This run uses the IHP SG13G2 PDK with a modified .lib file. The gates' delay, capacitance and power values were changed, so the results differ from those of the original IHP SG13G2. The other PDK files (.lef, .gds, wire RC) are unchanged.

===== src/rtl/instr_encoder.sv =====
// instr_encoder: streaming MIPS instruction encoder / program loader.
// Optional branch/jump statistics outputs are enabled by INSTR_ENC_STATS_EN.
module instr_encoder #(
  parameter int          ADDR_W      = 6,
  parameter int          DEPTH       = 64,
  parameter logic [31:0] BASE_ADDR   = 32'h0,
  parameter int          HALT_ON_ERR = 1
) (
  input  logic              clk,
  input  logic              rst_n,
  input  logic              clr,
  input  logic              in_valid,
  output logic              in_ready,
  input  logic [4:0]        in_mnem,
  input  logic [4:0]        in_rs,
  input  logic [4:0]        in_rt,
  input  logic [4:0]        in_rd,
  input  logic [15:0]       in_imm,
  input  logic [31:0]       in_target,
  output logic              mem_we,
  output logic [ADDR_W-1:0] mem_addr,
  output logic [31:0]       mem_wdata,
  output logic [ADDR_W:0]   count,
  output logic              full,
  output logic              err,
  output logic [1:0]        err_code
`ifdef INSTR_ENC_STATS_EN
  ,
  output logic [15:0]       br_cnt,
  output logic [15:0]       jmp_cnt
`endif
);

  localparam logic [4:0] M_SLT   = 5'd6;
  localparam logic [4:0] M_JR    = 5'd7;
  localparam logic [4:0] M_LW    = 5'd8;
  localparam logic [4:0] M_SW    = 5'd9;
  localparam logic [4:0] M_BEQ   = 5'd10;
  localparam logic [4:0] M_BNE   = 5'd11;
  localparam logic [4:0] M_J     = 5'd12;
  localparam logic [4:0] M_JAL   = 5'd13;
  localparam logic [4:0] M_ADDI  = 5'd14;
  localparam logic [4:0] M_LUI   = 5'd18;
  localparam logic [4:0] M_SLTIU = 5'd20;

  localparam logic [ADDR_W:0] DEPTH_C = (ADDR_W+1)'(DEPTH);

  typedef enum logic [1:0] {
    ST_RUN,
    ST_FULL,
    ST_HALT
  } state_t;

  state_t state, state_nx;

  logic [ADDR_W-1:0] wr_ptr;
  logic [31:0]       pc4;
  logic [31:0]       diff;
  logic              br_ok;
  logic              jmp_ok;
  logic              r_type;
  logic              jr;
  logic              i_type;
  logic              br;
  logic              jmp;
  logic [5:0]        r_fn;
  logic [5:0]        i_op;
  logic [31:0]       word;
  logic [1:0]        code;
  logic              accept;
  logic              wr;
  logic              bad;
  logic [ADDR_W:0]   count_inc;
  logic              unused_ok;

  assign wr_ptr = count[ADDR_W-1:0];
  assign pc4    = BASE_ADDR + (32'(wr_ptr) << 2) + 32'd4;
  assign diff   = in_target - pc4;

  // Offset fits in 16 bits iff diff[31:17] is a pure sign extension.
  assign br_ok  = (in_target[1:0] == 2'b00) &&
                  ((&diff[31:17]) || ~(|diff[31:17]));
  assign jmp_ok = (in_target[1:0] == 2'b00) &&
                  (in_target[31:28] == pc4[31:28]);
  assign unused_ok = &{1'b0, diff[1:0]};

  assign r_type = (in_mnem <= M_SLT);
  assign jr     = (in_mnem == M_JR);
  assign i_type = (in_mnem == M_LW) || (in_mnem == M_SW) ||
                  ((in_mnem >= M_ADDI) && (in_mnem <= M_SLTIU));
  assign br     = (in_mnem == M_BEQ) || (in_mnem == M_BNE);
  assign jmp    = (in_mnem == M_J) || (in_mnem == M_JAL);

  always_comb begin
    r_fn = 6'h20;
    case (in_mnem)
      5'd1:    r_fn = 6'h22;
      5'd2:    r_fn = 6'h24;
      5'd3:    r_fn = 6'h25;
      5'd4:    r_fn = 6'h26;
      5'd5:    r_fn = 6'h27;
      5'd6:    r_fn = 6'h2A;
      default: r_fn = 6'h20;
    endcase
  end

  always_comb begin
    i_op = 6'h08;
    case (in_mnem)
      5'd8:    i_op = 6'h23;
      5'd9:    i_op = 6'h2B;
      5'd15:   i_op = 6'h0C;
      5'd16:   i_op = 6'h0D;
      5'd17:   i_op = 6'h0E;
      5'd18:   i_op = 6'h0F;
      5'd19:   i_op = 6'h0A;
      5'd20:   i_op = 6'h0B;
      default: i_op = 6'h08;
    endcase
  end

  always_comb begin
    word = 32'h0;
    code = 2'b00;
    unique case (1'b1)
      r_type: word = {6'h00, in_rs, in_rt, in_rd, 5'd0, r_fn};
      jr:     word = {6'h00, in_rs, 15'd0, 6'h08};
      i_type: word = {i_op,
                      (in_mnem == M_LUI) ? 5'd0 : in_rs,
                      in_rt, in_imm};
      br: begin
        word = {(in_mnem == M_BEQ) ? 6'h04 : 6'h05,
                in_rs, in_rt, diff[17:2]};
        if (!br_ok) code = 2'b10;
      end
      jmp: begin
        word = {(in_mnem == M_J) ? 6'h02 : 6'h03,
                in_target[27:2]};
        if (!jmp_ok) code = 2'b11;
      end
      default: code = 2'b01;
    endcase
  end

  assign in_ready  = rst_n & ~clr & (state == ST_RUN);
  assign accept    = in_valid & in_ready;
  assign bad       = (code != 2'b00);
  assign wr        = accept & ~bad;
  assign count_inc = count + 1'b1;
  assign full      = (count == DEPTH_C);

  always_ff @(posedge clk) begin
    if (!rst_n) state <= ST_RUN;
    else        state <= state_nx;
  end

  always_comb begin
    state_nx = state;
    unique case (state)
      ST_RUN: begin
        if (wr && (count_inc == DEPTH_C))
          state_nx = ST_FULL;
        else if (accept && bad && (HALT_ON_ERR != 0))
          state_nx = ST_HALT;
      end
      ST_FULL: state_nx = ST_FULL;
      ST_HALT: state_nx = ST_HALT;
      default: state_nx = ST_RUN;
    endcase
    if (clr) state_nx = ST_RUN;
  end

  always_ff @(posedge clk) begin
    if (!rst_n) begin
      mem_we    <= 1'b0;
      mem_addr  <= '0;
      mem_wdata <= 32'h0;
      count     <= '0;
      err       <= 1'b0;
      err_code  <= 2'b00;
    end else begin
      mem_we <= 1'b0;
      if (clr) begin
        count    <= '0;
        err      <= 1'b0;
        err_code <= 2'b00;
      end else if (wr) begin
        mem_we    <= 1'b1;
        mem_addr  <= wr_ptr;
        mem_wdata <= word;
        count     <= count_inc;
      end else if (accept) begin
        err <= 1'b1;
        // First error code is kept until clr.
        if (!err) err_code <= code;
      end
    end
  end

`ifdef INSTR_ENC_STATS_EN
  always_ff @(posedge clk) begin
    if (!rst_n || clr) begin
      br_cnt  <= 16'h0;
      jmp_cnt <= 16'h0;
    end else if (wr) begin
      if (br && (br_cnt != 16'hFFFF))
        br_cnt <= br_cnt + 16'd1;
      if ((jmp || jr) && (jmp_cnt != 16'hFFFF))
        jmp_cnt <= jmp_cnt + 16'd1;
    end
  end
`endif

endmodule

===== config.mk =====
export PLATFORM = ihp-sg13g2
export DESIGN_NAME = instr_encoder
export DESIGN_NICKNAME = d
export VERILOG_FILES = /design/src/rtl/instr_encoder.sv
export SDC_FILE = /design/constraint.sdc
export NUM_CORES = 1
export LEC_CHECK = 0
export BUFFER_PORTS_ARGS = -buffer_cell sg13g2_buf_4
export CELL_PAD_IN_SITES_DETAIL_PLACEMENT = 1
export CELL_PAD_IN_SITES_GLOBAL_PLACEMENT = 2
export CORE_MARGIN = 18
export CORE_UTILIZATION = 32
export CTS_BUF_LIST = sg13g2_buf_8 sg13g2_buf_16
export DETAILED_ROUTE_END_ITERATION = 16
export GPL_TIMING_DRIVEN = 0
export LIB_FILES = /design/modified/sg13g2_stdcell_typ_1p20V_25C.lib
export PLACE_DENSITY = 0.8
export SETUP_SLACK_MARGIN = 0.3
export SLEW_MARGIN = 20
export SYNTH_ARGS = -nofsm -noshare
export SYNTH_HDL_FRONTEND = slang
export SYNTH_SLANG_ARGS = --single-unit

===== constraint.sdc =====
create_clock -name clk -period 1.85 [get_ports clk]
set_clock_uncertainty 0.2 [all_clocks]
set_input_delay 0.0925 -clock clk [delete_from_list [all_inputs] [get_ports clk]]
set_output_delay 0.0925 -clock clk [all_outputs]
set_load 0.01 [all_outputs]

===== ihp-sg13g2_excerpts/config.mk =====
# Excerpt of ihp-sg13g2/config.mk
# The design's config.mk overrides what is set with ?=.
export DONT_USE_CELLS += \
sg13g2_lgcp_1 \
sg13g2_sighold \
sg13g2_slgcp_1 \
sg13g2_dfrbp_2
export IO_PLACER_V ?= Metal2
export IO_PLACER_H ?= Metal3
export MIN_ROUTING_LAYER    ?= Metal2
export MAX_ROUTING_LAYER    ?= Metal5

===== ihp-sg13g2_excerpts/tech.lef =====
# Excerpt of ihp-sg13g2/lef/sg13g2_tech.lef
LAYER Metal2
  TYPE ROUTING ;
  DIRECTION VERTICAL ;
  PITCH 0.48 ;
  WIDTH 0.20 ;
END Metal2
LAYER Metal3
  TYPE ROUTING ;
  DIRECTION HORIZONTAL ;
  PITCH 0.42 ;
  WIDTH 0.20 ;
END Metal3
LAYER Metal4
  TYPE ROUTING ;
  DIRECTION VERTICAL ;
  PITCH 0.48 ;
  WIDTH 0.20 ;
END Metal4
LAYER Metal5
  TYPE ROUTING ;
  DIRECTION HORIZONTAL ;
  PITCH 0.42 ;
  WIDTH 0.20 ;
END Metal5
# Excerpt of ihp-sg13g2/lef/sg13g2_stdcell.lef
SITE CoreSite
  CLASS CORE ;
  SIZE 0.48 BY 3.78 ;
END CoreSite

===== ihp-sg13g2_excerpts/setRC.tcl =====
# Excerpt of ihp-sg13g2/setRC.tcl
# kohm/um and pF/um, for estimates until the routed wires are extracted.
set_layer_rc -layer Metal2 -resistance 2.53519E-03 -capacitance 1.69121E-04
set_layer_rc -layer Metal3 -resistance 1.54329E-03 -capacitance 1.82832E-04
set_layer_rc -layer Metal4 -resistance 6.31424E-04 -capacitance 1.66454E-04
set_layer_rc -layer Metal5 -resistance 6.84051E-04 -capacitance 8.57431E-05
set_wire_rc -signal -resistance 2.07259E-03 -capacitance 1.73072E-04
set_wire_rc -clock -resistance 2.48603E-03 -capacitance 1.44812E-04

===== ihp-sg13g2_excerpts/modified/cells.lib =====
/* modified .lib (not the original values) */
/* Excerpt of the modified library that the flow read. It holds, for a selection of cell families,
   the type with the most total area after synthesis of run 1. Some cells of the worst setup path
   after layout of run 1 are included. Delay tables are given for some arcs of that path, cut to the
   rows and columns near its slews and loads. Further tables are examples, with their first few
   index points only. Other cells, attributes and tables are omitted. */
/* /design/modified/sg13g2_stdcell_typ_1p20V_25C.lib (modified) */
library (sg13g2_stdcell_typ_1p20V_25C) {
  delay_model : table_lookup;
  capacitive_load_unit (1,pf);
  leakage_power_unit : "1pW";
  time_unit : "1ns";
  voltage_unit : "1V";
  input_threshold_pct_fall : 50;
  input_threshold_pct_rise : 50;
  nom_voltage : 1.2;
  output_threshold_pct_fall : 50;
  output_threshold_pct_rise : 50;
  slew_lower_threshold_pct_fall : 20;
  slew_lower_threshold_pct_rise : 20;
  slew_upper_threshold_pct_fall : 80;
  slew_upper_threshold_pct_rise : 80;
  power_lut_template (POWER_7x7ds1) {
    variable_1 : input_transition_time;
    variable_2 : total_output_net_capacitance;
  }
  lu_table_template (TIMING_DELAY_7x7ds1) {
    variable_1 : input_net_transition;
    variable_2 : total_output_net_capacitance;
  }
  power_lut_template (passive_POWER_7x1ds1) {
    variable_1 : input_transition_time;
  }
  cell (sg13g2_a21oi_1) {
    area : 9.072;
    pin (Y) {
      direction : "output";
      function : "!((A1*A2)+B1)";
      timing () {
        related_pin : "A2";
        timing_sense : negative_unate;
        timing_type : combinational;
        cell_fall (TIMING_DELAY_7x7ds1) {
          index_1 ("0.0966, 0.174, 0.3294");
          index_2 ("0.001, 0.0234, 0.039");
          values ( \
            "0.0420646, 0.101838, 0.139272", \
            "0.0530444, 0.120595, 0.159536", \
            "0.0683159, 0.151529, 0.194993" \
          );
        }
      }
    }
    pin (A1) {
      direction : "input";
      capacitance : 0.00397837;
    }
    pin (A2) {
      direction : "input";
      capacitance : 0.00402533;
    }
    pin (B1) {
      direction : "input";
      capacitance : 0.00379934;
    }
  }
  cell (sg13g2_a221oi_1) {
    area : 14.5152;
    cell_leakage_power : 271.512;
    pin (Y) {
      direction : "output";
      function : "!((A1*A2)+(B1*B2)+C1)";
      internal_power () {
        related_pin : "C1";
        rise_power (POWER_7x7ds1) {
          index_1 ("0.0186, 0.0966, 0.174");
          index_2 ("0.001, 0.0234, 0.039");
          values ( \
            "0.00276967, 0.00300189, 0.00300267", \
            "0.00266319, 0.00282428, 0.00284999", \
            "0.00276322, 0.00282796, 0.00280576" \
          );
        }
      }
    }
    pin (A1) {
      direction : "input";
      capacitance : 0.00391585;
    }
    pin (A2) {
      direction : "input";
      capacitance : 0.00396326;
    }
    pin (B1) {
      direction : "input";
      capacitance : 0.00386038;
    }
    pin (B2) {
      direction : "input";
      capacitance : 0.00398718;
    }
    pin (C1) {
      direction : "input";
      capacitance : 0.00376979;
    }
  }
  cell (sg13g2_and2_1) {
    area : 9.072;
    cell_leakage_power : 224.304;
    pin (X) {
      direction : "output";
      function : "(A*B)";
    }
    pin (A) {
      direction : "input";
      capacitance : 0.00251713;
    }
    pin (B) {
      direction : "input";
      capacitance : 0.00251076;
    }
  }
  cell (sg13g2_and3_1) {
    area : 12.7008;
    pin (X) {
      direction : "output";
      function : "(A*B*C)";
      timing () {
        related_pin : "A";
        timing_sense : positive_unate;
        timing_type : combinational;
        cell_fall (TIMING_DELAY_7x7ds1) {
          index_1 ("0.0186, 0.0966, 0.174");
          index_2 ("0.001, 0.0234");
          values ( \
            "0.0561079, 0.109145", \
            "0.0883931, 0.142799", \
            "0.109091, 0.165044" \
          );
        }
      }
    }
    pin (A) {
      direction : "input";
      capacitance : 0.00251036;
    }
    pin (B) {
      direction : "input";
      capacitance : 0.00248927;
    }
    pin (C) {
      direction : "input";
      capacitance : 0.00249726;
    }
  }
  cell (sg13g2_buf_16) {
    area : 45.36;
    pin (X) {
      direction : "output";
      function : "A";
      timing () {
        related_pin : "A";
        timing_sense : positive_unate;
        timing_type : combinational;
        cell_fall (TIMING_DELAY_7x7ds1) {
          index_1 ("0.0186, 0.0966");
          index_2 ("0.001, 0.3744");
          values ( \
            "0.060598, 0.124378", \
            "0.0961507, 0.161172" \
          );
        }
      }
    }
    pin (A) {
      direction : "input";
      capacitance : 0.0175614;
    }
  }
  cell (sg13g2_buf_8) {
    area : 23.5872;
    cell_leakage_power : 1288.4;
    pin (X) {
      direction : "output";
      function : "A";
    }
    pin (A) {
      direction : "input";
      capacitance : 0.00882275;
    }
  }
  cell (sg13g2_dfrbpq_1) {
    area : 48.9888;
    cell_leakage_power : 1031.24;
    pin (Q) {
      direction : "output";
      function : "IQ";
    }
    pin (CLK) {
      direction : "input";
      capacitance : 0.00290816;
      internal_power () {
        rise_power (passive_POWER_7x1ds1) {
          index_1 ("0.0186, 0.0966");
          values ( \
            "0.00651761, 0.00628969" \
          );
        }
      }
    }
    pin (D) {
      direction : "input";
      capacitance : 0.0014906;
    }
    pin (RESET_B) {
      direction : "input";
      capacitance : 0.00534099;
    }
    ff (IQ,IQN) {
      clear : "RESET_B'";
      clocked_on : "CLK";
      next_state : "D";
    }
  }
  cell (sg13g2_dfrbpq_2) {
    area : 50.8032;
    pin (Q) {
      direction : "output";
      function : "IQ";
      timing () {
        related_pin : "CLK";
        timing_sense : non_unate;
        timing_type : rising_edge;
        cell_fall (TIMING_DELAY_7x7ds1) {
          index_1 ("0.0186, 0.0966");
          index_2 ("0.001, 0.0468, 0.078");
          values ( \
            "0.110085, 0.151252, 0.17439", \
            "0.134886, 0.176005, 0.199169" \
          );
        }
      }
    }
    pin (CLK) {
      direction : "input";
      capacitance : 0.00291801;
    }
    pin (D) {
      direction : "input";
      capacitance : 0.00149444;
    }
    pin (RESET_B) {
      direction : "input";
      capacitance : 0.00538726;
    }
    ff (IQ,IQN) {
      clear : "RESET_B'";
      clocked_on : "CLK";
      next_state : "D";
    }
  }
  cell (sg13g2_inv_1) {
    area : 5.4432;
    cell_leakage_power : 112.146;
    pin (Y) {
      direction : "output";
      function : "!(A)";
    }
    pin (A) {
      direction : "input";
      capacitance : 0.00349829;
    }
  }
  cell (sg13g2_inv_8) {
    area : 18.144;
    pin (Y) {
      direction : "output";
      function : "!(A)";
      timing () {
        related_pin : "A";
        timing_sense : negative_unate;
        timing_type : combinational;
        cell_fall (TIMING_DELAY_7x7ds1) {
          index_1 ("0.0186, 0.0966");
          index_2 ("0.001, 0.1872");
          values ( \
            "0.00828729, 0.0376035", \
            "0.0161641, 0.0613007" \
          );
        }
      }
    }
    pin (A) {
      direction : "input";
      capacitance : 0.0273899;
    }
  }
  cell (sg13g2_mux2_1) {
    area : 18.144;
    cell_leakage_power : 335.021;
    pin (X) {
      direction : "output";
      function : "(!S*A0)+(S*A1)";
      timing () {
        related_pin : "A0";
        timing_sense : positive_unate;
        timing_type : combinational;
        cell_rise (TIMING_DELAY_7x7ds1) {
          index_1 ("0.0186, 0.0966, 0.174");
          index_2 ("0.001, 0.0234, 0.039");
          values ( \
            "0.0482127, 0.0913093, 0.118398", \
            "0.0698852, 0.113185, 0.140333", \
            "0.0846331, 0.128478, 0.155713" \
          );
        }
      }
    }
    pin (A0) {
      direction : "input";
      capacitance : 0.00300299;
    }
    pin (A1) {
      direction : "input";
      capacitance : 0.00311538;
    }
    pin (S) {
      direction : "input";
      capacitance : 0.00545433;
    }
  }
  cell (sg13g2_nand2_1) {
    area : 7.2576;
    cell_leakage_power : 87.7452;
    pin (Y) {
      direction : "output";
      function : "!(A*B)";
      timing () {
        related_pin : "A";
        timing_sense : negative_unate;
        timing_type : combinational;
        cell_rise (TIMING_DELAY_7x7ds1) {
          index_1 ("0.0186, 0.0966");
          index_2 ("0.001, 0.0234");
          values ( \
            "0.0147667, 0.0564592", \
            "0.0284086, 0.0841834" \
          );
        }
      }
    }
    pin (A) {
      direction : "input";
      capacitance : 0.00279935;
    }
    pin (B) {
      direction : "input";
      capacitance : 0.00288878;
    }
  }
  cell (sg13g2_nor2_1) {
    area : 7.2576;
    cell_leakage_power : 135.995;
    pin (Y) {
      direction : "output";
      function : "!(A+B)";
      internal_power () {
        related_pin : "B";
        rise_power (POWER_7x7ds1) {
          index_1 ("0.0186, 0.0966");
          index_2 ("0.001, 0.0234");
          values ( \
            "0.00143851, 0.00170757", \
            "0.00138479, 0.00154445" \
          );
        }
      }
    }
    pin (A) {
      direction : "input";
      capacitance : 0.00374004;
    }
    pin (B) {
      direction : "input";
      capacitance : 0.00359044;
    }
  }
  cell (sg13g2_nor3_2) {
    area : 16.3296;
    pin (Y) {
      direction : "output";
      function : "!(A+B+C)";
      timing () {
        related_pin : "C";
        timing_sense : negative_unate;
        timing_type : combinational;
        cell_rise (TIMING_DELAY_7x7ds1) {
          index_1 ("0.0186, 0.0966");
          index_2 ("0.001, 0.0468");
          values ( \
            "0.0421311, 0.230709", \
            "0.0632699, 0.257383" \
          );
        }
      }
    }
    pin (A) {
      direction : "input";
      capacitance : 0.00708442;
    }
    pin (B) {
      direction : "input";
      capacitance : 0.00707471;
    }
    pin (C) {
      direction : "input";
      capacitance : 0.00685338;
    }
  }
  cell (sg13g2_o21ai_1) {
    area : 9.072;
    cell_leakage_power : 138.038;
    pin (Y) {
      direction : "output";
      function : "!((A1+A2)*B1)";
      timing () {
        related_pin : "A1";
        timing_sense : negative_unate;
        timing_type : combinational;
        cell_rise (TIMING_DELAY_7x7ds1) {
          index_1 ("0.0186, 0.0966, 0.174");
          index_2 ("0.001, 0.0234");
          values ( \
            "0.0494627, 0.165484", \
            "0.0705577, 0.189464", \
            "0.0842742, 0.209986" \
          );
        }
      }
    }
    pin (A1) {
      direction : "input";
      capacitance : 0.00354013;
    }
    pin (A2) {
      direction : "input";
      capacitance : 0.00350763;
    }
    pin (B1) {
      direction : "input";
      capacitance : 0.00337011;
    }
  }
  cell (sg13g2_or2_1) {
    area : 9.072;
    pin (X) {
      direction : "output";
      function : "(A+B)";
      timing () {
        related_pin : "A";
        timing_sense : positive_unate;
        timing_type : combinational;
        cell_rise (TIMING_DELAY_7x7ds1) {
          index_1 ("0.0966, 0.174");
          index_2 ("0.001, 0.0234");
          values ( \
            "0.0720184, 0.123222", \
            "0.0904727, 0.142345" \
          );
        }
      }
    }
    pin (A) {
      direction : "input";
      capacitance : 0.00259219;
    }
    pin (B) {
      direction : "input";
      capacitance : 0.00241198;
    }
  }
  cell (sg13g2_or4_1) {
    area : 14.5152;
    cell_leakage_power : 171.27;
    pin (X) {
      direction : "output";
      function : "(A+B+C+D)";
    }
    pin (A) {
      direction : "input";
      capacitance : 0.00271724;
    }
    pin (B) {
      direction : "input";
      capacitance : 0.00262201;
    }
    pin (C) {
      direction : "input";
      capacitance : 0.00258761;
    }
    pin (D) {
      direction : "input";
      capacitance : 0.0025014;
    }
  }
  cell (sg13g2_tiehi) {
    area : 7.2576;
    cell_leakage_power : 88.8411;
    pin (L_HI) {
      direction : "output";
      function : "1";
    }
  }
  cell (sg13g2_xnor2_1) {
    area : 14.5152;
    cell_leakage_power : 237.616;
    pin (Y) {
      direction : "output";
      function : "!(A^B)";
      timing () {
        related_pin : "A";
        timing_sense : non_unate;
        timing_type : combinational;
        cell_rise (TIMING_DELAY_7x7ds1) {
          index_1 ("0.0186, 0.0966");
          index_2 ("0.001, 0.0234");
          values ( \
            "0.0304618, 0.104392", \
            "0.0458852, 0.122406" \
          );
        }
      }
    }
    pin (A) {
      direction : "input";
      capacitance : 0.00657749;
    }
    pin (B) {
      direction : "input";
      capacitance : 0.00595332;
    }
  }
}

# results with the modified .lib
# == Cells and area after synthesis of run 1, for the excerpt's cell types ==
# synth_cell_usage
cell_type,n,area_um2
dfrbpq_1,50,2449.4
a221oi_1,26,377.4
nor2_1,48,348.4
a21oi_1,36,326.6
o21ai_1,36,326.6
nand2_1,35,254.0
xnor2_1,15,217.7
buf_8,8,188.7
inv_1,25,136.1
and2_1,10,90.7
or4_1,4,58.1
nor3_2,3,49.0
and3_1,3,38.1
mux2_1,2,36.3
or2_1,4,36.3
tiehi,1,7.3
other types (19),131,1318.5
all cells,437,6259.2

# == Slew, load and delay along the final worst setup path of run 1 ==
# Loads are pin plus wire capacitance. Wire resistance can move a delay away from a plain table lookup.
# layout_path_start
path_kind,register to register
launch_clock_arrival_ns,0.1696
# layout_path_arcs
cell_type,arc,edge_in_out,input_wire_delay_ns,input_transition_ns,load_cap_pF,cell_delay_ns
dfrbpq_2,CLK to Q,rise to fall,0.0000,0.0315,0.0126,0.1246
buf_8,A to X,fall to fall,0.0001,0.0215,0.0262,0.0702
buf_16,A to X,fall to fall,0.0005,0.0239,0.0249,0.0671
buf_8,A to X,fall to fall,0.0002,0.0199,0.0125,0.0650
o21ai_1,A1 to Y,fall to rise,0.0001,0.0195,0.0119,0.1062
a21oi_1,A2 to Y,rise to fall,0.0001,0.1091,0.0089,0.0654
or3_1,A to X,fall to fall,0.0001,0.0443,0.0104,0.1334
buf_8,A to X,fall to fall,0.0001,0.0425,0.0219,0.0785
buf_16,A to X,fall to fall,0.0003,0.0232,0.0173,0.0655
a221oi_1,A2 to Y,fall to rise,0.0002,0.0186,0.0190,0.1619
or2_1,A to X,rise to rise,0.0004,0.1700,0.0157,0.1234
buf_8,A to X,rise to rise,0.0002,0.0570,0.0663,0.0958
inv_8,A to Y,rise to fall,0.0008,0.0439,0.0899,0.0258
buf_16,A to X,fall to fall,0.0022,0.0240,0.0255,0.0672
buf_16,A to X,fall to fall,0.0002,0.0200,0.0673,0.0723
and3_1,A to X,fall to fall,0.0004,0.0266,0.0142,0.0905
nor3_2,C to Y,fall to rise,0.0003,0.0508,0.0025,0.0570
# layout_path_end
t_arrival_ns,1.6457
required_time_ns,1.7368
slack_ns,0.0911

# results with the modified .lib
==> flow_summary.html, run 1 <==
<table>
<tr><th>Metric</th><th>Value</th></tr>
<tr><th colspan="2">Run status</th></tr>
<tr><td>Status</td><td>complete, but fails checks</td></tr>
<tr><td>Violations in the final reports</td><td>negative hold slack</td></tr>
<tr><th colspan="2">Floorplan</th></tr>
<tr><td>Overall die area</td><td>30900 sq um</td></tr>
<tr><td>Number of tap cells inserted</td><td>0</td></tr>
<tr><td>Number of top-level pins</td><td>123</td></tr>
<tr><td>Initial standard-cell utilization of the core</td><td>33.0%</td></tr>
<tr><td>Die Span Y</td><td>between 150 and 200 microns</td></tr>
<tr><td>Number of core rows</td><td>36</td></tr>
<tr><td>Core footprint</td><td>roughly 19000 sq um</td></tr>
<tr><td>DIE WIDTH</td><td>~180 microns</td></tr>
<tr><th colspan="2">Clocking</th></tr>
<tr><td>Clock latency of the later-clocked register in the worst-skew pair</td><td>around 0.17 ns</td></tr>
<tr><td>H-tree levels</td><td>3</td></tr>
<tr><td>Clock transition at the register clock pins on the worst setup and hold paths after CTS</td><td>0.03 ns</td></tr>
<tr><td>Maximum clock path buffer count</td><td>2</td></tr>
<tr><td>Number of buffers inserted during clock tree synthesis</td><td>9</td></tr>
<tr><td>TritonCTS clock tree</td><td>done</td></tr>
<tr><td>Clock Sink Count</td><td>50</td></tr>
<tr><td>CTS Root Buffer Type</td><td>sg13g2_buf_8</td></tr>
<tr><th colspan="2">Finish</th></tr>
<tr><td>Synth-to-layout area growth</td><td>76.5%</td></tr>
<tr><td>Antenna Diode Count</td><td>0</td></tr>
<tr><td>Final core area utilization</td><td>58.3%</td></tr>
<tr><td>Fillers</td><td>1281</td></tr>
<tr><td>Nets@finish</td><td>818</td></tr>
<tr><td>Proportion of layout cells with a drive suffix above 1</td><td>29.6%</td></tr>
<tr><th colspan="2">Worst setup path</th></tr>
<tr><td>Crit path capture type</td><td>register</td></tr>
<tr><td>Critical path fanouts, max</td><td>8</td></tr>
<tr><td>Crit path buf inv count</td><td>9</td></tr>
<tr><td>Cell class contributing the biggest share of worst-path delay</td><td>buffers and inverters</td></tr>
<tr><td>CP cell instances</td><td>buf_8 -&gt; buf_16 -&gt; buf_8 -&gt; o21ai_1 -&gt; a21oi_1 -&gt; or3_1 -&gt; buf_8 -&gt; buf_16 -&gt; a221oi_1 -&gt; or2_1 -&gt; buf_8 -&gt; inv_8 -&gt; buf_16 -&gt; buf_16 -&gt; and3_1 -&gt; nor3_2</td></tr>
<tr><td>Arrival time of the worst setup path</td><td>1.65 ns</td></tr>
<tr><td>Worst reg2reg startpoint</td><td>count[4]$_SDFFE_PP0P_</td></tr>
<tr><td>RR Endpoint</td><td>mem_wdata[6]$_SDFFE_PN0P_</td></tr>
<tr><td>Flop2flop setup slack</td><td>between 0.09 and 0.1 ns</td></tr>
<tr><td>Cell with the largest stage delay on the worst path</td><td>sg13g2_a221oi_1</td></tr>
<tr><td>Max stage delay on crit path</td><td>0.16 ns</td></tr>
<tr><td>Setup Crit Path Kind</td><td>reg2reg</td></tr>
<tr><td>Crit. Startpoint</td><td>count[4]$_SDFFE_PP0P_</td></tr>
<tr><td>Nature of the critical path startpoint</td><td>register</td></tr>
<tr><td>Required @ worst endpoint</td><td>1.74 ns</td></tr>
<tr><td>R2R cell count</td><td>16</td></tr>
<tr><th colspan="2">Yosys</th></tr>
<tr><td>Yosys cell types</td><td>35</td></tr>
<tr><td>Cell area after technology mapping</td><td>6260 sq um</td></tr>
<tr><td>Most frequent cell after synthesis</td><td>sg13g2_dfrbpq_1</td></tr>
<tr><td>Flop and latch count out of synthesis</td><td>50</td></tr>
<tr><td>Synth cell count leaders</td><td>50 x sg13g2_dfrbpq_1, 48 x sg13g2_nor2_1, 36 x sg13g2_a21oi_1, 36 x sg13g2_o21ai_1, 35 x sg13g2_nand2_1</td></tr>
<tr><td>Average footprint of a synthesized cell</td><td>approximately 14 sq um</td></tr>
<tr><td>Synthesis warning total</td><td>1</td></tr>
<tr><td>Top cells by area in the synthesized netlist</td><td>sg13g2_dfrbpq_1 39%, sg13g2_a221oi_1 6.0%, sg13g2_nor2_1 5.6%</td></tr>
<tr><td>Biggest area consumer among synthesized cells</td><td>sg13g2_dfrbpq_1</td></tr>
<tr><td>Area share of the largest cell type after synthesis</td><td>39.1%</td></tr>
<tr><td>Cells after Synth</td><td>between 400 and 500</td></tr>
<tr><td>Sequential-to-total area share from yosys stat</td><td>39.1%</td></tr>
<tr><td>Top FF cell, synth</td><td>sg13g2_dfrbpq_1</td></tr>
<tr><th colspan="2">Min path</th></tr>
<tr><td>Number of stages on the worst hold path</td><td>2</td></tr>
<tr><td>Source of the worst hold timing path</td><td>mem_wdata[31]$_SDFFE_PN0P_</td></tr>
<tr><td>Hold worst-path end</td><td>mem_wdata[31]$_SDFFE_PN0P_</td></tr>
<tr><td>Class of the most critical hold timing path</td><td>reg2reg</td></tr>
<tr><th colspan="2">Global routing</th></tr>
<tr><td>Metal2 track demand over resource in global routing</td><td>26.4%</td></tr>
<tr><td>Layer with the highest usage</td><td>Metal2</td></tr>
<tr><td>Metal3 routing resource usage after global routing</td><td>roughly 15%</td></tr>
<tr><td>Number of global-route vias before repair</td><td>4634</td></tr>
<tr><td>Wire length of the first global-routing pass</td><td>between 30 and 40 mm</td></tr>
<tr><td>Pin count of the biggest net entering global routing</td><td>9</td></tr>
<tr><td>GRT Overall Usage</td><td>between 10% and 20%</td></tr>
<tr><td>Leftover overflow at the end of global routing</td><td>0</td></tr>
<tr><td>Antenna violations before repair</td><td>0</td></tr>
<tr><td>Metal4 track utilization from global routing</td><td>0.264%</td></tr>
<tr><th colspan="2">Timing</th></tr>
<tr><td>Total count of max-transition violations in the final report</td><td>0</td></tr>
<tr><td>Final number of setup-violating endpoints</td><td>0</td></tr>
<tr><td>Number of max-fanout violations in the final report</td><td>0</td></tr>
<tr><td>Endpoints failing hold</td><td>2</td></tr>
<tr><td>Maximum achievable frequency</td><td>569 MHz</td></tr>
<tr><td>Post-route minimum period</td><td>1.76 ns</td></tr>
<tr><td>Worst Hold Slack</td><td>-0.00540 ns</td></tr>
<tr><td>Slew @ Worst Pin</td><td>0.502 ns</td></tr>
<tr><td>RSZ-0062 raised after global routing</td><td>true</td></tr>
<tr><td>Tightest slew margin relative to the limit</td><td>80.0%</td></tr>
<tr><td>Final clock period utilization by the worst path</td><td>95.1%</td></tr>
<tr><th colspan="2">Place</th></tr>
<tr><td>Port bufs</td><td>between 100 and 150</td></tr>
<tr><td>Weighted congestion at the end of routability-driven global placement</td><td>0.490</td></tr>
<tr><td>Half-perimeter wire length after detailed placement</td><td>16.7 mm</td></tr>
<tr><th colspan="2">Power</th></tr>
<tr><td>Total power consumption of the routed design</td><td>2080 uW</td></tr>
<tr><td>IR Drop Worst-Case VDD</td><td>3.78 mV</td></tr>
<tr><td>Leakage component of the power</td><td>about 0.85 uW</td></tr>
<tr><td>PwrDens</td><td>189 nW/um^2</td></tr>
<tr><th colspan="2">Detailed routing</th></tr>
<tr><td>Aggregate routed wire length</td><td>23.4 mm</td></tr>
<tr><td>Residual DRC</td><td>0</td></tr>
<tr><td>Number of search-and-repair iterations in the first detailed-routing pass</td><td>4</td></tr>
<tr><td>Total Metal4 wirelength after detailed routing</td><td>1.35 mm</td></tr>
<tr><td>Routed length on Metal3</td><td>about 9.6 mm</td></tr>
<tr><td>Avg WL per Cell</td><td>31.1 microns</td></tr>
<tr><td>Vias</td><td>between 4000 and 5000</td></tr>
<tr><td>Metal2 layer wirelength in the final routing</td><td>12.4 mm</td></tr>
<tr><td>Starting DRT DRC Count</td><td>239</td></tr>
<tr><td>Number of vias per cell after detailed routing</td><td>5.77</td></tr>
<tr><td>Antenna-violating nets left</td><td>0</td></tr>
<tr><th colspan="2">Run</th></tr>
<tr><td>Max-cap violation count</td><td>0</td></tr>
</table>
==> how the worst max path moves through the flow <==
stage                                            end  slack, ns  cells past startpoint
after global routing       mem_wdata[6]$_SDFFE_PN0P_       0.04                     16
after floorplan            mem_wdata[8]$_SDFFE_PN0P_       0.31                     12
final                      mem_wdata[6]$_SDFFE_PN0P_       0.09                     16
after global placement         count[1]$_SDFFE_PP0P_      0.007                     12
after CTS                  mem_wdata[8]$_SDFFE_PN0P_       0.16                     15
after detailed placement  mem_wdata[27]$_SDFFE_PN0P_      -0.51                     16
==> routing by layer <==
layer / vias up / share of wire (%)
Metal1: 2159 / -
Metal3: 140 / 41
Metal5: - / 0.10
Metal4: 2 / 5.8
Metal2: 2025 / 53
==> cell families after synthesis <==
| group | count (synthesis) | synth area share, % |
|---|---|---|
| other cells | 2 | 0.232 |
| mux | 2 | 0.580 |
| compound gates | 116 | 19.7 |
| buf+inv | 62 | 9.42 |
| xor+xnor | 17 | 3.94 |
| flops | 50 | 39.1 |
| simple gates | 188 | 27.0 |
==> worst min-delay path: stages (launching register included) <==
cell and delay, ns:
sg13g2_dfrbpq_1 0.12, sg13g2_nand2_1 0.02, sg13g2_a21oi_1 0.03
==> where the power goes <==
| part | switching (uW) | internal, uW |
|---|---|---|
| combinational | 242 | 260 |
| sequential | 13.0 | 885 |
| clock | 326 | 358 |
| total | 581 | 1500 |
==> registers in the layout, indices dropped and copies added, names as in the netlist <==
name	flops
mem_wdata	31
count	7
mem_addr	6
err_code	2
state	2
err	1
mem_we	1
==> area by class of cell <==
type | count | area, sq um | share of cell area [%]
timing repair buffer | 249 | 3770 | 34.1
multi-input combinational | 323 | 3430 | 31.0
clock buffer | 9 | 212 | 1.92
inverter | 26 | 154 | 1.40
clock inverter | 6 | 32.7 | 0.296
tie | 51 | 370 | 3.35
sequential | 50 | 2450 | 22.2
buffer | 36 | 624 | 5.65
==> through the flow <==
stage,setup slack [ns],TNS (ns),std cells,instance area [sq um]
finish,0.0911,0,750,11000
global route,0.0389,0,750,11000
CTS,0.156,0,741,10700
detailed placement,-0.509,-16.81,634,8550
global placement,0.00698,0,605,8340
floorplan,0.308,0,486,6620
==> what timing repair did <==
item	CTS	global route
hold endpoints to repair	33	0
gates cloned	0	0
pin swaps	36	27
resized for setup	79	41
endpoints found under the setup margin	50	50
hold buffers	64	0
setup buffers	28	9
==> placed cells by master (no fill, tap or decap), drive strengths merged, types with 15 or more instances in the layout <==
cell type	instances
a221oi	26
buf	230
dlygate4sd3	64
a21oi	36
nand2	35
dfrbpq	50
nor2	48
inv	32
tiehi	50
nor3	37
o21ai	36
xnor2	15
Power figures use the tool's default switching activity.
==> run 2: changes to the inputs <==
--- a/config.mk
+++ b/config.mk
@@ -14,6 +14,7 @@
 export DETAILED_ROUTE_END_ITERATION = 16
 export GPL_TIMING_DRIVEN = 0
 export LIB_FILES = /design/modified/sg13g2_stdcell_typ_1p20V_25C.lib
+export MAX_ROUTING_LAYER = Metal4
 export PLACE_DENSITY = 0.8
 export SETUP_SLACK_MARGIN = 0.3
 export SLEW_MARGIN = 20
# results with the modified .lib
==> run 2 against run 1 <==
  * The run still ends with negative hold slack unresolved
  * Sequential share of layout area decreased by 0.066 points
  * Design area is 0.30% higher
  * Non-clock buffer count rose by 1
  * Via count rose by 0.32%
  * Flip-flop and latch count stayed put
  * Count of clock-buffer cells in the layout did not move
  * Die area unchanged
  * Register-to-register slack gained 0.03 ns
  * Critical path depth is the same
  * First-iteration DRC count grew 17%
  * Global-route usage grew 3.9 points
  * Critical path type unchanged
  * Critical endpoint is now mem_wdata[10]$_SDFFE_PN0P_
==> flow_summary.html, run 2 (synthesis results as in run 1) <==
<table>
<tr><th>Metric</th><th>Value</th></tr>
<tr><th colspan="2">Finish</th></tr>
<tr><td>Layout Cells excl Fill</td><td>751 (+0.13%)</td></tr>
<tr><td>Nets@finish</td><td>819 (+0.12%)</td></tr>
<tr><td>Most frequent cells in the layout</td><td>122 x sg13g2_buf_4, 64 x sg13g2_dlygate4sd3_1, 61 x sg13g2_buf_1, 50 x sg13g2_tiehi, 47 x sg13g2_dfrbpq_1</td></tr>
<tr><td>Commonest non-fill, non-tap cell in the layout</td><td>sg13g2_buf_4</td></tr>
<tr><td>Synth-to-layout area growth</td><td>77.0%</td></tr>
<tr><td>Most flops, register</td><td>mem_wdata</td></tr>
<tr><td>Leading registers by flop count</td><td>mem_wdata: 31 flops, count: 7 flops, mem_addr: 6 flops</td></tr>
<tr><td>Antenna Diode Count</td><td>0 (unchanged)</td></tr>
<tr><td>Max reg flops</td><td>31 (unchanged)</td></tr>
<tr><td>Proportion of layout cells with a drive suffix above 1</td><td>29.6% (-0.039 points)</td></tr>
<tr><td>Fillers</td><td>1276 (-0.39%)</td></tr>
<tr><th colspan="2">Clocking</th></tr>
<tr><td>Maximum clock path buffer count</td><td>2 (unchanged)</td></tr>
<tr><td>CTS Root Buffer Type</td><td>sg13g2_buf_8</td></tr>
<tr><td>H-tree levels</td><td>3 (unchanged)</td></tr>
<tr><td>Clock transition at the register clock pins on the worst setup and hold paths after CTS</td><td>0.03 ns (about the same)</td></tr>
<tr><td>TritonCTS clock tree</td><td>done</td></tr>
<tr><td>Clock Sink Count</td><td>50 (unchanged)</td></tr>
<tr><td>Number of buffers inserted during clock tree synthesis</td><td>9 (unchanged)</td></tr>
<tr><td>Clock latency of the later-clocked register in the worst-skew pair</td><td>0.17 ns (about the same)</td></tr>
<tr><th colspan="2">Worst setup path</th></tr>
<tr><td>Worst reg2reg startpoint</td><td>count[4]$_SDFFE_PP0P_</td></tr>
<tr><td>R2R cell count</td><td>16 (unchanged)</td></tr>
<tr><td>Required @ worst endpoint</td><td>1.74 ns (about the same)</td></tr>
<tr><td>Critical path fanouts, max</td><td>8 (unchanged)</td></tr>
<tr><td>RR Endpoint</td><td>mem_wdata[10]$_SDFFE_PN0P_</td></tr>
<tr><td>Flop2flop setup slack</td><td>0.12 ns (+0.03 ns)</td></tr>
<tr><td>Arrival time of the worst setup path</td><td>1.62 ns (-0.03 ns)</td></tr>
<tr><td>Nature of the critical path startpoint</td><td>register</td></tr>
<tr><td>Crit path capture type</td><td>register</td></tr>
<tr><td>Setup Crit Path Kind</td><td>reg2reg</td></tr>
<tr><th colspan="2">Global routing</th></tr>
<tr><td>GRT Overall Usage</td><td>14.0% (+3.9 points)</td></tr>
<tr><td>Metal2 track demand over resource in global routing</td><td>26.5% (+0.073 points)</td></tr>
<tr><td>Metal4 track utilization from global routing</td><td>0.264% (unchanged)</td></tr>
<tr><td>Layer with the highest usage</td><td>Metal2</td></tr>
<tr><td>Leftover overflow at the end of global routing</td><td>0 (unchanged)</td></tr>
<tr><td>Pin count of the biggest net entering global routing</td><td>9 (unchanged)</td></tr>
<tr><td>Antenna violations before repair</td><td>0 (unchanged)</td></tr>
<tr><td>Metal3 routing resource usage after global routing</td><td>15.0% (-0.034 points)</td></tr>
<tr><td>Wire length of the first global-routing pass</td><td>34.8 mm (+0.37%)</td></tr>
<tr><td>Number of global-route vias before repair</td><td>4682 (+1.0%)</td></tr>
<tr><th colspan="2">Timing</th></tr>
<tr><td>Total count of max-transition violations in the final report</td><td>0 (unchanged)</td></tr>
<tr><td>Number of max-fanout violations in the final report</td><td>0 (unchanged)</td></tr>
<tr><td>Tightest slew margin relative to the limit</td><td>77.0% (-2.9 points)</td></tr>
<tr><td>Post-route minimum period</td><td>1.73 ns (-0.0320 ns)</td></tr>
<tr><td>Final clock period utilization by the worst path</td><td>93.3% (-1.7 points)</td></tr>
<tr><td>Total Neg Setup Slack</td><td>0 ns (unchanged)</td></tr>
<tr><td>RSZ-0062 raised after global routing</td><td>true</td></tr>
<tr><td>Slew @ Worst Pin</td><td>0.576 ns (+0.0737 ns)</td></tr>
<tr><td>Final number of setup-violating endpoints</td><td>0 (unchanged)</td></tr>
<tr><td>Maximum achievable frequency</td><td>579 MHz (+1.9%)</td></tr>
<tr><td>Worst Hold Slack</td><td>-0.00557 ns (-0.000165 ns)</td></tr>
<tr><td>Endpoints failing hold</td><td>2 (unchanged)</td></tr>
<tr><td>Final worst setup slack</td><td>0.123 ns (+0.0320 ns)</td></tr>
<tr><th colspan="2">Floorplan</th></tr>
<tr><td>Die Span Y</td><td>176 microns (unchanged)</td></tr>
<tr><td>Number of tap cells inserted</td><td>0 (unchanged)</td></tr>
<tr><td>Number of core rows</td><td>36 (unchanged)</td></tr>
<tr><td>Core footprint</td><td>18900 sq um (unchanged)</td></tr>
<tr><td>Initial standard-cell utilization of the core</td><td>33.0% (unchanged)</td></tr>
<tr><td>Number of top-level pins</td><td>123 (unchanged)</td></tr>
<tr><td>Overall die area</td><td>30900 sq um (unchanged)</td></tr>
<tr><td>DIE WIDTH</td><td>176 microns (unchanged)</td></tr>
<tr><th colspan="2">Place</th></tr>
<tr><td>Port bufs</td><td>119 (unchanged)</td></tr>
<tr><td>Weighted congestion at the end of routability-driven global placement</td><td>0.607 (+24%)</td></tr>
<tr><td>Half-perimeter wire length after detailed placement</td><td>16.7 mm (unchanged)</td></tr>
<tr><td>Total placed cells including tap cells</td><td>634 (unchanged)</td></tr>
<tr><td>Worst slack after detailed placement</td><td>-0.509 ns (unchanged)</td></tr>
<tr><th colspan="2">Run</th></tr>
<tr><td>Max-cap violation count</td><td>0 (unchanged)</td></tr>
<tr><th colspan="2">Power</th></tr>
<tr><td>Leakage component of the power</td><td>0.848 uW (-0.14%)</td></tr>
<tr><td>PwrDens</td><td>189 nW/um^2 (about the same)</td></tr>
<tr><td>IR Drop Worst-Case VDD</td><td>6.24 mV (+65%)</td></tr>
<tr><td>Total power consumption of the routed design</td><td>2090 uW (+0.35%)</td></tr>
<tr><th colspan="2">Min path</th></tr>
<tr><td>Number of stages on the worst hold path</td><td>2 (unchanged)</td></tr>
<tr><td>Hold worst-path end</td><td>mem_wdata[31]$_SDFFE_PN0P_</td></tr>
<tr><td>Source of the worst hold timing path</td><td>mem_wdata[31]$_SDFFE_PN0P_</td></tr>
<tr><td>Class of the most critical hold timing path</td><td>reg2reg</td></tr>
<tr><th colspan="2">Detailed routing</th></tr>
<tr><td>Residual DRC</td><td>0 (unchanged)</td></tr>
<tr><td>Aggregate routed wire length</td><td>23.7 mm (+1.6%)</td></tr>
<tr><td>Starting DRT DRC Count</td><td>280 (+17%)</td></tr>
<tr><td>Vias</td><td>4340 (+0.32%)</td></tr>
<tr><td>Avg WL per Cell</td><td>31.6 microns (+1.4%)</td></tr>
<tr><td>Number of vias per cell after detailed routing</td><td>5.78 (+0.19%)</td></tr>
<tr><td>Number of search-and-repair iterations in the first detailed-routing pass</td><td>4 (unchanged)</td></tr>
<tr><td>Antenna-violating nets left</td><td>0 (unchanged)</td></tr>
<tr><th colspan="2">Run status</th></tr>
<tr><td>Violations in the final reports</td><td>negative hold slack</td></tr>
<tr><td>Status</td><td>complete, but fails checks</td></tr>
</table>
[run 2: changes by cell type in the layout (fill, tap and decap cells not counted), moves of 2 or more]
cell	before	now
sg13g2_a21oi_1	33	31
sg13g2_a21oi_2	3	5
sg13g2_nand2_1	33	30
sg13g2_nand2_2	2	5
sg13g2_nor2_1	28	33
sg13g2_nor2_2	20	15
[run 2: repair_timing]
action,4_1_cts,5_1_grt
setup buffers,28,10
pin swaps,36,29
endpoints found under the setup margin,50,50
resized for setup,79,41
hold buffers,64,0
hold endpoints to repair,33,0
[run 2: area by class of cell]
cell class	instances	area [sq um]	area share, %
clock inverter	6	32.7	0.295
timing repair buffer	250	3810	34.4
multi-input combinational	323	3430	30.9
buffer	36	624	5.63
inverter	26	154	1.39
clock buffer	9	212	1.92
tie	51	370	3.34
sequential	50	2450	22.2
[run 2: worst max-delay path by stage]
stage	end	slack [ns]	start
finish	mem_wdata[10]$_SDFFE_PN0P_	0.12	count[4]$_SDFFE_PP0P_
global route	mem_wdata[8]$_SDFFE_PN0P_	0.05	count[2]$_SDFFE_PP0P_
CTS	mem_wdata[8]$_SDFFE_PN0P_	0.16	count[4]$_SDFFE_PP0P_
detailed placement	mem_wdata[27]$_SDFFE_PN0P_	-0.51	count[2]$_SDFFE_PP0P_
global placement	count[1]$_SDFFE_PP0P_	0.007	in_target[9]
floorplan	mem_wdata[8]$_SDFFE_PN0P_	0.31	count[2]$_SDFFE_PP0P_
[run 2: report_power, final]
group          switching, uW  total, uW  internal (uW)
clock network            328        687            358
logic                    245        507            261
registers               13.2        898            885
[run 2: stage by stage]
step / util [%] / cell area, sq um
2_1_floorplan: - / 6620
3_3_place_gp: 44.0 / 8340
3_5_place_dp: 45.2 / 8550
4_1_cts: 56.6 / 10700
5_1_grt: 58.5 / 11100
6_report: 58.5 / 11100
[run 2: critical path, cell delays in order (launching register included)]
cell and delay (ns):
sg13g2_dfrbpq_2 0.12, sg13g2_buf_8 0.07, sg13g2_buf_16 0.07, sg13g2_buf_8 0.07, sg13g2_o21ai_1 0.11, sg13g2_a21oi_1 0.06
sg13g2_or3_1 0.13, sg13g2_buf_8 0.08, sg13g2_buf_16 0.07, sg13g2_a221oi_1 0.14, sg13g2_or2_1 0.11, sg13g2_buf_8 0.09
sg13g2_inv_8 0.03, sg13g2_buf_16 0.07, sg13g2_buf_16 0.07, sg13g2_o21ai_1 0.04, sg13g2_nor2b_2 0.11
[run 2: metal layers]
metal | wire (microns) | vias up
Metal3 | 9720 | 97
Metal4 | 832 | 0
Metal2 | 13200 | 2078
Metal5 | 0 | -
Metal1 | - | 2165
==> run 3: changes to the inputs <==
--- a/config.mk
+++ b/config.mk
@@ -6,6 +6,7 @@
 export NUM_CORES = 1
 export LEC_CHECK = 0
 export BUFFER_PORTS_ARGS = -buffer_cell sg13g2_buf_4
+export CAP_MARGIN = 20
 export CELL_PAD_IN_SITES_DETAIL_PLACEMENT = 1
 export CELL_PAD_IN_SITES_GLOBAL_PLACEMENT = 2
 export CORE_MARGIN = 18
@@ -16,7 +17,7 @@
 export LIB_FILES = /design/modified/sg13g2_stdcell_typ_1p20V_25C.lib
 export MAX_ROUTING_LAYER = Metal4
 export PLACE_DENSITY = 0.8
-export SETUP_SLACK_MARGIN = 0.3
+export SETUP_SLACK_MARGIN = 0.5
 export SLEW_MARGIN = 20
 export SYNTH_ARGS = -nofsm -noshare
 export SYNTH_HDL_FRONTEND = slang
# results with the modified .lib
==> run 3 against run 2 <==
  * The flow finishes with violations (negative setup slack)
  * Flip-flop and latch count stayed put
  * Hold slack gained 0.0068 ns
  * Final cell count grew 0.67%
  * Sequential power is essentially flat
  * Critical path depth up 6
  * Count of clock-buffer cells in the layout unchanged
  * Largest cell class unchanged
  * Worst setup slack got worse by 0.15 ns
  * Sequential share of layout area decreased by 0.69 points
  * Largest power group unchanged
  * Fmax down 8.1%
  * Register-to-register slack lost 0.15 ns
==> flow_summary.html, run 3 (synthesis results as in run 1) <==
<table>
<tr><th>Metric</th><th>Value</th></tr>
<tr><th colspan="2">Detailed routing</th></tr>
<tr><td>Aggregate routed wire length</td><td>24.5 mm (+3.3%)</td></tr>
<tr><td>Total Metal4 wirelength after detailed routing</td><td>1.09 mm (+31%)</td></tr>
<tr><td>Vias</td><td>4393 (+1.2%)</td></tr>
<tr><td>Number of vias per cell after detailed routing</td><td>5.81 (+0.55%)</td></tr>
<tr><td>Number of search-and-repair iterations in the first detailed-routing pass</td><td>4 (unchanged)</td></tr>
<tr><td>Metal2 layer wirelength in the final routing</td><td>13.6 mm (+3.3%)</td></tr>
<tr><td>Avg WL per Cell</td><td>32.4 microns (+2.6%)</td></tr>
<tr><td>Starting DRT DRC Count</td><td>225 (-20%)</td></tr>
<tr><td>Residual DRC</td><td>0 (unchanged)</td></tr>
<tr><td>Routed length on Metal3</td><td>9.82 mm (+0.96%)</td></tr>
<tr><td>Antenna-violating nets left</td><td>0 (unchanged)</td></tr>
<tr><th colspan="2">Power</th></tr>
<tr><td>Leakage component of the power</td><td>0.829 uW (-2.2%)</td></tr>
<tr><td>Total power consumption of the routed design</td><td>2100 uW (+0.56%)</td></tr>
<tr><td>IR Drop Worst-Case VDD</td><td>2.71 mV (-57%)</td></tr>
<tr><td>PwrDens</td><td>184 nW/um^2 (-2.7%)</td></tr>
<tr><th colspan="2">Timing</th></tr>
<tr><td>Maximum achievable frequency</td><td>532 MHz (-8.1%)</td></tr>
<tr><td>Final worst setup slack</td><td>-0.0296 ns (-0.153 ns)</td></tr>
<tr><td>Number of max-fanout violations in the final report</td><td>0 (unchanged)</td></tr>
<tr><td>Endpoints failing hold</td><td>0 (-2)</td></tr>
<tr><td>Slew @ Worst Pin</td><td>0.518 ns (-0.0580 ns)</td></tr>
<tr><td>Final clock period utilization by the worst path</td><td>102% (+8.3 points)</td></tr>
<tr><td>Tightest slew margin relative to the limit</td><td>79.4% (+2.3 points)</td></tr>
<tr><td>Total count of max-transition violations in the final report</td><td>0 (unchanged)</td></tr>
<tr><td>RSZ-0062 raised after global routing</td><td>true</td></tr>
<tr><td>Total Neg Setup Slack</td><td>-0.0568 ns (-0.0568 ns)</td></tr>
<tr><td>Post-route minimum period</td><td>1.88 ns (+0.153 ns)</td></tr>
<tr><td>Final number of setup-violating endpoints</td><td>4 (+4)</td></tr>
<tr><th colspan="2">Global routing</th></tr>
<tr><td>GRT Overall Usage</td><td>14.5% (+0.44 points)</td></tr>
<tr><td>Antenna violations before repair</td><td>0 (unchanged)</td></tr>
<tr><td>Number of global-route vias before repair</td><td>4666 (-0.34%)</td></tr>
<tr><td>Pin count of the biggest net entering global routing</td><td>9 (unchanged)</td></tr>
<tr><td>Leftover overflow at the end of global routing</td><td>0 (unchanged)</td></tr>
<tr><td>Wire length of the first global-routing pass</td><td>35.5 mm (+2.0%)</td></tr>
<tr><th colspan="2">Worst setup path</th></tr>
<tr><td>Arrival time of the worst setup path</td><td>1.77 ns (+0.15 ns)</td></tr>
<tr><td>Crit path capture type</td><td>register</td></tr>
<tr><td>CP cell instances</td><td>buf_8 -&gt; buf_16 -&gt; nor2b_2 -&gt; buf_2 -&gt; buf_8 -&gt; buf_8 -&gt; buf_8 -&gt; buf_8 -&gt; buf_8 -&gt; buf_8 -&gt; buf_8 -&gt; buf_8 -&gt; buf_8 -&gt; buf_8 -&gt; buf_8 -&gt; nor2_2 -&gt; a21oi_1 -&gt; o21ai_1 -&gt; a221oi_1 -&gt; o21ai_1 -&gt; nor2_1 -&gt; nor3_1</td></tr>
<tr><td>Crit path buf inv count</td><td>14 (+5)</td></tr>
<tr><td>Most frequent cell on the critical path</td><td>sg13g2_buf_8</td></tr>
<tr><td>Required @ worst endpoint</td><td>1.74 ns (about the same)</td></tr>
<tr><td>Nature of the critical path startpoint</td><td>register</td></tr>
<tr><td>Cell with the largest stage delay on the worst path</td><td>sg13g2_dfrbpq_2</td></tr>
<tr><td>Cell class contributing the biggest share of worst-path delay</td><td>buffers and inverters</td></tr>
<tr><td>Max stage delay on crit path</td><td>0.12 ns (-0.02 ns)</td></tr>
<tr><td>Setup Crit Path Kind</td><td>reg2reg</td></tr>
<tr><td>Critical path fanouts, max</td><td>3 (-5)</td></tr>
<tr><th colspan="2">Finish</th></tr>
<tr><td>Proportion of layout cells with a drive suffix above 1</td><td>32.1% (+2.6 points)</td></tr>
<tr><td>Leading registers by flop count</td><td>mem_wdata: 31 flops, count: 7 flops, mem_addr: 6 flops</td></tr>
<tr><td>Max reg flops</td><td>31 (unchanged)</td></tr>
<tr><td>Most flops, register</td><td>mem_wdata</td></tr>
<tr><td>Commonest non-fill, non-tap cell in the layout</td><td>sg13g2_buf_4</td></tr>
<tr><td>Sequential cell area</td><td>2460 sq um (+0.15%)</td></tr>
<tr><td>Final non-filler cell area</td><td>11500 sq um (+3.4%)</td></tr>
<tr><td>Synth-to-layout area growth</td><td>83.0%</td></tr>
<tr><td>Antenna Diode Count</td><td>0 (unchanged)</td></tr>
<tr><td>Footprint of the multi-input gates</td><td>3440 sq um (+0.48%)</td></tr>
<tr><td>Nets@finish</td><td>823 (+0.49%)</td></tr>
<tr><td>Most frequent cells in the layout</td><td>120 x sg13g2_buf_4, 67 x sg13g2_dlygate4sd3_1, 50 x sg13g2_tiehi, 46 x sg13g2_buf_1, 45 x sg13g2_dfrbpq_1</td></tr>
<tr><td>Fillers</td><td>1254 (-1.7%)</td></tr>
<tr><td>Layout Cells excl Fill</td><td>756 (+0.67%)</td></tr>
<tr><td>Final core area utilization</td><td>60.5% (+2.0 points)</td></tr>
<tr><th colspan="2">Floorplan</th></tr>
<tr><td>Number of core rows</td><td>36 (unchanged)</td></tr>
<tr><td>Core footprint</td><td>18900 sq um (unchanged)</td></tr>
<tr><td>Overall die area</td><td>30900 sq um (unchanged)</td></tr>
<tr><td>DIE WIDTH</td><td>176 microns (unchanged)</td></tr>
<tr><td>Die Span Y</td><td>176 microns (unchanged)</td></tr>
<tr><td>Initial standard-cell utilization of the core</td><td>33.0% (unchanged)</td></tr>
<tr><td>Number of tap cells inserted</td><td>0 (unchanged)</td></tr>
<tr><td>Number of top-level pins</td><td>123 (unchanged)</td></tr>
<tr><th colspan="2">Clocking</th></tr>
<tr><td>CTS Root Buffer Type</td><td>sg13g2_buf_8</td></tr>
<tr><td>Clock transition at the register clock pins on the worst setup and hold paths after CTS</td><td>0.04 ns (about the same)</td></tr>
<tr><td>Clock latency of the later-clocked register in the worst-skew pair</td><td>0.17 ns (about the same)</td></tr>
<tr><td>H-tree levels</td><td>3 (unchanged)</td></tr>
<tr><td>Clock Sink Count</td><td>50 (unchanged)</td></tr>
<tr><td>Number of buffers inserted during clock tree synthesis</td><td>9 (unchanged)</td></tr>
<tr><td>Maximum clock path buffer count</td><td>2 (unchanged)</td></tr>
<tr><td>TritonCTS clock tree</td><td>done</td></tr>
<tr><th colspan="2">Run</th></tr>
<tr><td>Max-cap violation count</td><td>0 (unchanged)</td></tr>
<tr><th colspan="2">Place</th></tr>
<tr><td>Weighted congestion at the end of routability-driven global placement</td><td>0.619 (+2.0%)</td></tr>
<tr><td>Placed Area</td><td>8670 sq um (+1.3%)</td></tr>
<tr><td>Total placed cells including tap cells</td><td>634 (unchanged)</td></tr>
<tr><td>Half-perimeter wire length after detailed placement</td><td>16.9 mm (+1.2%)</td></tr>
<tr><td>Port bufs</td><td>119 (unchanged)</td></tr>
<tr><th colspan="2">Min path</th></tr>
<tr><td>Class of the most critical hold timing path</td><td>reg2reg</td></tr>
<tr><th colspan="2">Run status</th></tr>
<tr><td>Violations in the final reports</td><td>negative setup slack</td></tr>
<tr><td>Status</td><td>complete, but fails checks</td></tr>
</table>
## run 3: report_power, final
group	switching [uW]	internal (uW)
Combinational	249	269
Sequential	13.9	885
Clock	327	360
Total	590	1510
## run 3: cell type report
cell class	count	area share [%]
clock buffer	9	1.85
multi-input combinational	323	30.0
clock inverter	7	0.333
timing repair buffer	254	35.6
sequential	50	21.5
buffer	36	6.13
inverter	26	1.35
tie	51	3.23
## run 3: routing by layer
metal | share of wire (%) | track usage (%) | vias up
Metal1 | - | - | 2174
Metal5 | 0 | - | -
Metal3 | 40 | 15.0 | 131
Metal2 | 55 | 28.1 | 2088
Metal4 | 4.4 | 0.234 | 0
## run 3: tightest hold or removal path, cell delays in order (launching register included)
cell	delay, ns
sg13g2_dfrbpq_1	0.13
sg13g2_a21oi_1	0.03
sg13g2_nor2_1	0.02
## run 3: path summary, 6_finish.rpt
path / start / end / slack, ns / depth (start not counted)
setup / recovery: count[2]$_SDFFE_PP0P_ / mem_wdata[5]$_SDFFE_PN0P_ / -0.03 / 22
setup reg to reg: count[2]$_SDFFE_PP0P_ / mem_wdata[5]$_SDFFE_PN0P_ / -0.03 / 22
hold reg to reg: err$_SDFFE_PP0P_ / err$_SDFFE_PP0P_ / 0.001 / 2
hold / removal: err$_SDFFE_PP0P_ / err$_SDFFE_PP0P_ / 0.001 / 2
## run 3: per-stage QoR
step                      hold slack, ns  worst slack [ns]
after floorplan                  -0.0376             0.339
after global placement           -0.0152           -0.0387
after detailed placement         -0.0145            -0.492
after CTS                       0.000146             0.116
after global routing             0.00978            -0.134
final                            0.00123           -0.0296
## run 3: timing repair
item,CTS,global route
endpoints found under the setup margin,50,50
endpoints found under the hold margin,39,0
resized for setup,101,41
pin swaps,38,16
setup buffers,34,5
hold buffers,67,0
